**config.mk**
```make
export PLATFORM = asap7
export DESIGN_NAME = uart_rx_conditioner
export DESIGN_NICKNAME = d
export VERILOG_FILES = /design/src/rtl/uart_rx_conditioner_pkg.sv /design/src/rtl/uart_rx_conditioner_sync2.sv /design/src/rtl/uart_rx_conditioner.sv
export SDC_FILE = /design/constraint.sdc
export NUM_CORES = 1
export LEC_CHECK = 0
export BUFFER_PORTS_ARGS = -buffer_cell BUFx4_ASAP7_75t_R
export CORE_MARGIN = 1.5
export CORE_UTILIZATION = 30
export CORNER = WC
export CTS_CLUSTER_DIAMETER = 8
export DETAILED_ROUTE_END_ITERATION = 10
export SETUP_SLACK_MARGIN = 30.0
export SLEW_MARGIN = 10
export SYNTH_ARGS = -nofsm -noshare
export SYNTH_HDL_FRONTEND = slang
export SYNTH_HIERARCHICAL = 1
export SYNTH_MINIMUM_KEEP_SIZE = 0
export SYNTH_SLANG_ARGS = --single-unit
```
**constraint.sdc**
```tcl
# times in ps, capacitances in fF
create_clock -name iSClk -period 420 [get_ports iSClk]
set_input_delay 42 -clock iSClk [delete_from_list [all_inputs] [get_ports iSClk]]
set_output_delay 42 -clock iSClk [all_outputs]
set_load 5 [all_outputs]
```
**src/rtl/uart_rx_conditioner_pkg.sv**
```systemverilog
// Shared definitions for the UART receive-line conditioner: line states,
// default timing constants and the 3-sample majority helper.
package uart_rx_conditioner_pkg;

    localparam int unsigned DEFAULT_OVERSAMPLE = 16;
    localparam int unsigned DEFAULT_IDLE_BITS  = 10;
    localparam int unsigned DEFAULT_BREAK_BITS = 11;
    localparam int unsigned GLITCH_CNT_W       = 8;

    typedef enum logic [1:0] {
        LINE_ACTIVE = 2'd0,
        LINE_IDLE   = 2'd1,
        LINE_BREAK  = 2'd2
    } lineState_t;

    function automatic logic majority3(input logic [2:0] v);
        return (v[0] & v[1]) | (v[0] & v[2]) | (v[1] & v[2]);
    endfunction

endpackage

```
**src/rtl/uart_rx_conditioner_sync2.sv**
```systemverilog
// Generic two-flop synchroniser with a parameterised reset value.
module epRISC_sync2 #(
    parameter logic RESET_VAL = 1'b1
) (
    input  logic iSClk,
    input  logic iRst,
    input  logic iD,
    output logic oQ
);

    logic meta;

    always_ff @(posedge iSClk or posedge iRst) begin
        if (iRst) begin
            meta <= RESET_VAL;
            oQ   <= RESET_VAL;
        end else begin
            meta <= iD;
            oQ   <= meta;
        end
    end

endmodule

```
**src/rtl/uart_rx_conditioner.sv**
```systemverilog
// RX pin front end: synchronise, majority-filter single-sample glitches,
// classify the line as active/idle/break and count rejected glitches.
module uart_rx_conditioner
    import uart_rx_conditioner_pkg::*;
#(
    parameter int unsigned OVERSAMPLE = DEFAULT_OVERSAMPLE,
    parameter int unsigned IDLE_BITS  = DEFAULT_IDLE_BITS,
    parameter int unsigned BREAK_BITS = DEFAULT_BREAK_BITS
) (
    input  logic       iSClk,
    input  logic       iRst,
    input  logic       iRX,
    input  logic       iEnable,
    input  logic       iClearCnt,
    output logic       oRX,
    output logic       oIdle,
    output logic       oBreak,
    output logic       oBreakEdge,
    output logic       oGlitch,
    output logic [7:0] oGlitchCnt
);

    localparam int unsigned RUN_W       = $clog2(BREAK_BITS * OVERSAMPLE + 1);
    localparam int unsigned IDLE_LIMIT  = IDLE_BITS * OVERSAMPLE - 1;
    localparam int unsigned BREAK_LIMIT = BREAK_BITS * OVERSAMPLE - 1;

    logic                    rxSync;
    logic [2:0]              s;
    lineState_t              state, stateNext;
    logic [RUN_W-1:0]        hiCnt, loCnt, hiCntNext, loCntNext;
    logic                    rxNext, glitchNext, breakEdgeNext;
    logic [GLITCH_CNT_W-1:0] glitchCntNext;

    epRISC_sync2 #(.RESET_VAL(1'b1)) uSync (
        .iSClk (iSClk),
        .iRst  (iRst),
        .iD    (iRX),
        .oQ    (rxSync)
    );

    // Next-state and next-output logic; run counters follow oRX, not the pin.
    always_comb begin
        rxNext        = iEnable ? majority3(s) : rxSync;
        glitchNext    = iEnable && (s[1] != s[0]) && (s[1] != s[2]);
        glitchCntNext = oGlitchCnt;
        hiCntNext     = '0;
        loCntNext     = '0;
        stateNext     = state;
        breakEdgeNext = 1'b0;

        if (iClearCnt)
            glitchCntNext = '0;
        else if (oGlitch && (oGlitchCnt != '1))
            glitchCntNext = oGlitchCnt + GLITCH_CNT_W'(1);

        if (oRX)
            hiCntNext = (hiCnt == RUN_W'(IDLE_LIMIT)) ? hiCnt : hiCnt + RUN_W'(1);
        else
            loCntNext = (loCnt == RUN_W'(BREAK_LIMIT)) ? loCnt : loCnt + RUN_W'(1);

        unique case (state)
            LINE_ACTIVE: begin
                if (oRX && (hiCnt == RUN_W'(IDLE_LIMIT)))
                    stateNext = LINE_IDLE;
                else if (!oRX && (loCnt == RUN_W'(BREAK_LIMIT)))
                    stateNext = LINE_BREAK;
            end
            LINE_IDLE:  if (!oRX) stateNext = LINE_ACTIVE;
            LINE_BREAK: if (oRX)  stateNext = LINE_ACTIVE;
            default:              stateNext = LINE_ACTIVE;
        endcase

        breakEdgeNext = (state == LINE_ACTIVE) && (stateNext == LINE_BREAK);
    end

    always_ff @(posedge iSClk or posedge iRst) begin
        if (iRst) begin
            s          <= 3'b111;
            oRX        <= 1'b1;
            state      <= LINE_ACTIVE;
            hiCnt      <= '0;
            loCnt      <= '0;
            oIdle      <= 1'b0;
            oBreak     <= 1'b0;
            oBreakEdge <= 1'b0;
            oGlitch    <= 1'b0;
            oGlitchCnt <= '0;
        end else begin
            s          <= {s[1:0], rxSync};
            oRX        <= rxNext;
            state      <= stateNext;
            hiCnt      <= hiCntNext;
            loCnt      <= loCntNext;
            oIdle      <= (stateNext == LINE_IDLE);
            oBreak     <= (stateNext == LINE_BREAK);
            oBreakEdge <= breakEdgeNext;
            oGlitch    <= glitchNext;
            oGlitchCnt <= glitchCntNext;
        end
    end

endmodule

```
==> results of run 1 <==
==> area by class of cell <==
cell class	count	area, µm²	share of cell area [%]
Sequential cell	34	12.9	42.2
Multi-Input combinational cell	83	8.76	28.7
Timing Repair Buffer	36	3.19	10.5
Tap cell	64	1.87	6.12
Inverter	32	1.50	4.92
Tie cell	34	1.49	4.87
Clock buffer	8	0.816	2.68
==> what timing repair did <==
action,in CTS,in global routing
hold buffers,6,0
endpoints found under the setup margin,1,2
setup buffers,0,6
gates resized for setup,1,0
pin swaps,0,2
endpoints found under the hold margin,7,0
==> worst max-delay path by stage <==
stage	cells past startpoint	slack (ps)	start	end
after floorplan	5	30	hiCnt[1]$_DFFE_PP0P_	hiCnt[1]$_DFFE_PP0P_
after global placement	4	39	hiCnt[3]$_DFFE_PP0P_	hiCnt[1]$_DFFE_PP0P_
after detailed placement	4	36	hiCnt[3]$_DFFE_PP0P_	hiCnt[1]$_DFFE_PP0P_
after CTS	4	30	hiCnt[3]$_DFFE_PP0P_	hiCnt[1]$_DFFE_PP0P_
after global routing	4	25	hiCnt[1]$_DFFE_PP0P_	hiCnt[2]$_DFFE_PP0P_
final	4	35	hiCnt[1]$_DFFE_PP0P_	hiCnt[2]$_DFFE_PP0P_
==> power by group <==
group | leakage (nW) | internal (W) | switching, W
registers | 67.2 | 0.0000493 | 0.00000259
logic | 234 | 0.00000615 | 0.00000868
clock network | 13.2 | 0.0000253 | 0.0000229
==> layer usage <==
| layer | GRT usage, % | vias to the layer above |
|---|---|---|
| M7 | 0 | - |
| M4 | 1.70 | 14 |
| M1 | - | 621 |
| M3 | 6.46 | 57 |
| M2 | 7.59 | 868 |
| M6 | 0 | 0 |
| M5 | 1.24 | 0 |
==> cell usage after synthesis <==
cell,instances,share of area (%)
AOI211x1,5,3.7
INVx3,3,0.92
TIEHIx1,2,0.37
DFFASRHQNx1,34,54
NOR2x1,4,1.5
AO21x1,3,1.1
NOR3x1,1,0.67
AOI21x1,4,2.0
INVx1,29,5.3
OR4x1,6,2.6
NAND2x1,8,2.9
BUFx2,7,2.1
AND3x1,11,4.0
OR5x2,1,0.55
OR3x1,9,3.3
OA21x2,6,2.6
XNOR2x2,2,1.3
MAJx2,1,0.55
OAI21x1,3,1.5
OR2x2,2,0.73
XOR2x2,1,0.67
OR5x1,2,0.98
BUFx6f,1,0.61
AND4x1,2,0.86
OA211x2,7,3.4
AND2x2,5,1.8
==> state kept, by name, indices dropped and copies added, names as in the netlist <==
| register | count |
|---|---|
| hiCnt | 8 |
| s | 3 |
| uSync/meta | 1 |
| oGlitchCnt | 8 |
| oRX | 1 |
| oBreakEdge | 1 |
| oBreak | 1 |
| loCnt | 8 |
| uSync/oQ | 1 |
| state | 1 |
| oGlitch | 1 |
==> worst max-delay path, stage by stage (launching register included) <==
cell	delay (ps)
DFFASRHQNx1	105
OR5x2	101
OR4x2	87
BUFx2	39
AOI211x1	22
==> metrics by stage <==
| step | utilization [%] | instance area (µm²) | setup slack [ps] | hold slack (ps) | power (W) |
|---|---|---|---|---|---|
| after floorplan | - | 25.3 | 29.8 | 8.41 | 0.0000644 |
| after global placement | 37.6 | 28.7 | 39.3 | 53.0 | 0.0000673 |
| after detailed placement | 37.6 | 28.7 | 35.7 | 53.2 | 0.0000674 |
| after CTS | 39.2 | 30.0 | 30.2 | 8.23 | 0.000116 |
| after global routing | 39.9 | 30.5 | 24.8 | 6.13 | 0.000120 |
| final | 39.9 | 30.5 | 35.5 | 10.8 | 0.000115 |
==> logic make-up (layout without fill, tap and decap cells) <==
group	count (synthesis)	count (layout)	synth area share (%)
and+or+nand+nor	51	51	19.9
AOI/OAI and AO/OA	28	28	14.2
other	2	34	0.367
xor gates and xnor gates	3	3	2.02
adders and majority gates	1	1	0.550
buffers and inverters	40	76	8.98
DFF	34	34	54.0
==> flow_summary.toml, run 1 <==
[cts]
cts_tree = "built"
clock_latency_ps = 74
cts_num_sinks = 34
clockBufferDepth = 2
htree_levels = 2
cts_made_buffers = 5
cts_root_buf = "BUFx2"
clkTransAtPathRegs_ps = 46

[timing]
hold_viol_final = 0
setup_viol = 0
finalSetupTns_ps = 0
relSlewSlack_pct = 48.3
rsz0062_at_grt = "yes"
fmax_mhz = 2600
drv_slew = 0
tightestPinTransition_ps = 165
fin_skew_ps = 7.01
period_minus_slack_ps = 385
min_period_over_period_pct = 91.6

[die]
fp.dieH_um = 11.9
rows = 32
floorplan.initialDensity_pct = 31.2
die-area_um2 = 142
core_area_um2 = 76.5
num_io_pins = 18
die_w_um = 11.9

[setup_path]
r2r_slack_ps = 35
critPathRequiredTime_ps = 463
crit_path_max_fanout = 5
timing.rr.start = "hiCnt[1]$_DFFE_PP0P_"
reg2reg_depth = 4
worstPathArrival_ps = 428
cp-end-kind = "flip-flop"
critPathKind = "reg -> reg"
crit_path_start_kind = "flip-flop"
r2r-end = "hiCnt[2]$_DFFE_PP0P_"

[placed_design]
routabilityCongestion = 0.510
io_buffers = 17
dp_hpwl_um = 280
dp_cells = 271

[finish]
final_cell_mix = "DFFASRHQNx1 (34), TIEHIx1 (34), INVx1 (28), BUFx2 (24), BUFx4 (17)"
syn2layout_area_growth_pct = 27.9
nNetsFinal = 231
fill_cells = 405
diodes = 0
stdcell_count = 291
drive_above_1_share_pct = 32.6

[yosys]
synth_warnings = 33
ys_seq_area_share_pct = 54.0
synthCells = 159
syn_area_um2 = 23.9
ys_types = 26
post_synth.cell_area_avg_um2 = 0.150
ys_ff_latch = 34

[power_and_ir_drop]
worst_ir_drop_vdd_mv = 1.02
power_density_nw_per_um2 = 3780
p_leak_nw = 315

[route]
num_vias = 1560
drt-pass1-iter-count = 2
drc = 0
initialDrtViolationCount = 29
ant_nets = 0
routed_wl_um = 365
wl_m2_um = 153
wl_m3_um = 174
top_layer = "M5"
avgRoutedWirePerCell_um = 1.25
viasPerCell = 5.36
wl_m4_um = 26

[worst_hold_path]
hold_start = "iClearCnt"
holdPathEnd = "oGlitchCnt[7]$_DFFE_PP0P_"
min_path_cells = 3
hold_class = "in -> reg"

[global_routing]
grt_max_degree = 25
grt_pass1_wl_um = 625
grt_pass1_vias = 1383
grt_use_total_pct = 3.46
grt.overflow.total = 0

[run]
cap_violations = 0

[status]
status = "completed"
(Power assumes the default switching activity.)
==> inputs of run 2 (changes only) <==
--- a/config.mk
+++ b/config.mk
@@ -6,11 +6,13 @@
 export NUM_CORES = 1
 export LEC_CHECK = 0
 export BUFFER_PORTS_ARGS = -buffer_cell BUFx4_ASAP7_75t_R
+export CAP_MARGIN = 20
 export CORE_MARGIN = 1.5
 export CORE_UTILIZATION = 30
 export CORNER = WC
 export CTS_CLUSTER_DIAMETER = 8
 export DETAILED_ROUTE_END_ITERATION = 10
+export REMOVE_ABC_BUFFERS = 1
 export SETUP_SLACK_MARGIN = 30.0
 export SLEW_MARGIN = 10
 export SYNTH_ARGS = -nofsm -noshare
==> run 2 against run 1 <==
  * Register-to-register slack is essentially flat
  * Hold slack worse by 1.7 ps
  * Sequential share of layout area is 0.061 points higher
  * Power is 0.40% higher
  * Combinational power up 3%
  * Critical endpoint unchanged
  * Fmax barely moved
  * Non-clock buffer count is the same
  * Clock skew up 1.3 ps
  * Critical path depth is the same
==> flow_summary.toml, run 2 (synthesis gave the netlist of run 1 again) <==
[die]
die_w_um = 11.9
die-area_um2 = 142
core_area_um2 = 76.5
fp.dieH_um = 11.9
floorplan.initialDensity_pct = 31.2
num_io_pins = 18
rows = 32

[setup_path]
cp-end-kind = "flip-flop"
crit_path_start_kind = "flip-flop"
crit_path_max_fanout = 6
r2r-end = "hiCnt[2]$_DFFE_PP0P_"
worstPathArrival_ps = 429
timing.rr.start = "hiCnt[1]$_DFFE_PP0P_"
critPathKind = "reg -> reg"
r2r_slack_ps = 35
reg2reg_depth = 4
critPathRequiredTime_ps = 464

[timing]
hold_viol_final = 0
rsz0062_at_grt = "yes"
min_period_over_period_pct = 91.6
fmax_mhz = 2600
drv_slew = 0
finalSetupTns_ps = 0
fin_skew_ps = 8.32
setup_viol = 0
period_minus_slack_ps = 385
fin_ws_ps = 35.3
tightestPinTransition_ps = 163
relSlewSlack_pct = 49.0

[cts]
cts_made_buffers = 5
clkTransAtPathRegs_ps = 49
cts_num_sinks = 34
cts_tree = "built"
clockBufferDepth = 2
clock_latency_ps = 76
htree_levels = 2
cts_root_buf = "BUFx2"

[finish]
nNetsFinal = 231
regArea_um2 = 12.9
diodes = 0
syn2layout_area_growth_pct = 27.7
stdcell_count = 290
multiInputGateArea_um2 = 8.76
fin_util_pct = 39.8
final_cell_mix = "DFFASRHQNx1 (34), TIEHIx1 (34), INVx1 (28), BUFx2 (23), BUFx4 (17)"
reg_top3 = "hiCnt: 8 flops, loCnt: 8 flops, oGlitchCnt: 8 flops"
fill_cells = 411
drive_above_1_share_pct = 32.3

[placed_design]
pre_cts_slack_ps = 29.1
routabilityCongestion = 0.524
dp_cells = 272
io_buffers = 17
dp_hpwl_um = 281

[route]
wl_m2_um = 145
viasPerCell = 5.52
initialDrtViolationCount = 28
drt-pass1-iter-count = 2
wl_m3_um = 179
wl_m4_um = 31
top_layer = "M5"
avgRoutedWirePerCell_um = 1.27
routed_wl_um = 368
ant_nets = 0
num_vias = 1602
drc = 0

[worst_hold_path]
hold_class = "in -> reg"
holdPathEnd = "oGlitchCnt[7]$_DFFE_PP0P_"
min_path_cells = 3
hold_start = "iClearCnt"

[run]
cap_violations = 0

[power_and_ir_drop]
power_density_nw_per_um2 = 3800
p_leak_nw = 314
worst_ir_drop_vdd_mv = 1.47

[status]
status = "completed"

[global_routing]
grt_pass1_vias = 1425
grt_pass1_wl_um = 616
grt.overflow.total = 0
grt_use_total_pct = 3.38
grt_max_degree = 25
==> run 2: cell types whose count changed in the layout (fill, tap and decap cells not counted) <==
| cell | change |
|---|---|
| BUFx2 | -1 |
| BUFx8 | -1 |
| BUFx10 | +1 |
==> run 2: how the worst max path moves through the flow <==
| stage | slack (ps) | endpoint | depth (start not counted) | startpoint |
|---|---|---|---|---|
| detailed placement | 29 | hiCnt[1]$_DFFE_PP0P_ | 4 | hiCnt[3]$_DFFE_PP0P_ |
| global route | 29 | hiCnt[2]$_DFFE_PP0P_ | 4 | hiCnt[1]$_DFFE_PP0P_ |
| finish | 35 | hiCnt[2]$_DFFE_PP0P_ | 4 | hiCnt[1]$_DFFE_PP0P_ |
| CTS | 33 | hiCnt[1]$_DFFE_PP0P_ | 4 | hiCnt[4]$_DFFE_PP0P_ |
| floorplan | 29 | hiCnt[1]$_DFFE_PP0P_ | 4 | hiCnt[1]$_DFFE_PP0P_ |
| global placement | 35 | hiCnt[1]$_DFFE_PP0P_ | 4 | hiCnt[3]$_DFFE_PP0P_ |
==> run 2: worst max-delay path: stages (launching register included) <==
cell	delay (ps)
DFFASRHQNx1	106
OR5x2	101
OR4x2	85
BUFx6f	35
AOI211x1	23
==> run 2: area by class of cell <==
type / instances / share of cell area, %
tie: 34 / 4.88
clock buffer: 7 / 2.54
multi-input combinational: 83 / 28.8
timing repair buffer: 36 / 10.5
tap: 64 / 6.12
inverter: 32 / 4.93
sequential: 34 / 42.3
==> run 2: power breakdown <==
part           switching [W]  leakage [nW]  internal [W]  total (W)
clock network      0.0000233          13.2     0.0000251  0.0000484
registers         0.00000236          67.2     0.0000493  0.0000517
logic             0.00000894           234    0.00000637  0.0000155
total              0.0000346           314     0.0000808   0.000116
==> run 2: routing by layer <==
metal	global-route usage [%]	vias to the layer above
M6	0	0
M1	-	620
M3	6.48	69
M5	1.27	0
M2	7.34	896
M4	1.47	17
M7	0	-
==> run 2: per-stage QoR <==
step | power (W) | area, µm² | hold slack [ps]
after floorplan | 0.0000635 | 24.6 | 8.41
after global placement | 0.0000676 | 28.8 | 53.0
after global routing | 0.000120 | 30.5 | 5.83
after CTS | 0.000117 | 30.2 | 6.13
after detailed placement | 0.0000677 | 28.8 | 52.9
final | 0.000116 | 30.5 | 9.12
==> run 2: what timing repair did <==
| item | CTS | global route |
|---|---|---|
| pin swaps | 1 | 1 |
| gates resized for setup | 1 | 0 |
| hold endpoints to repair | 7 | 0 |
| setup buffers | 2 | 3 |
| cloned | 0 | 0 |
| hold buffers | 6 | 0 |
| endpoints found under the setup margin | 2 | 1 |
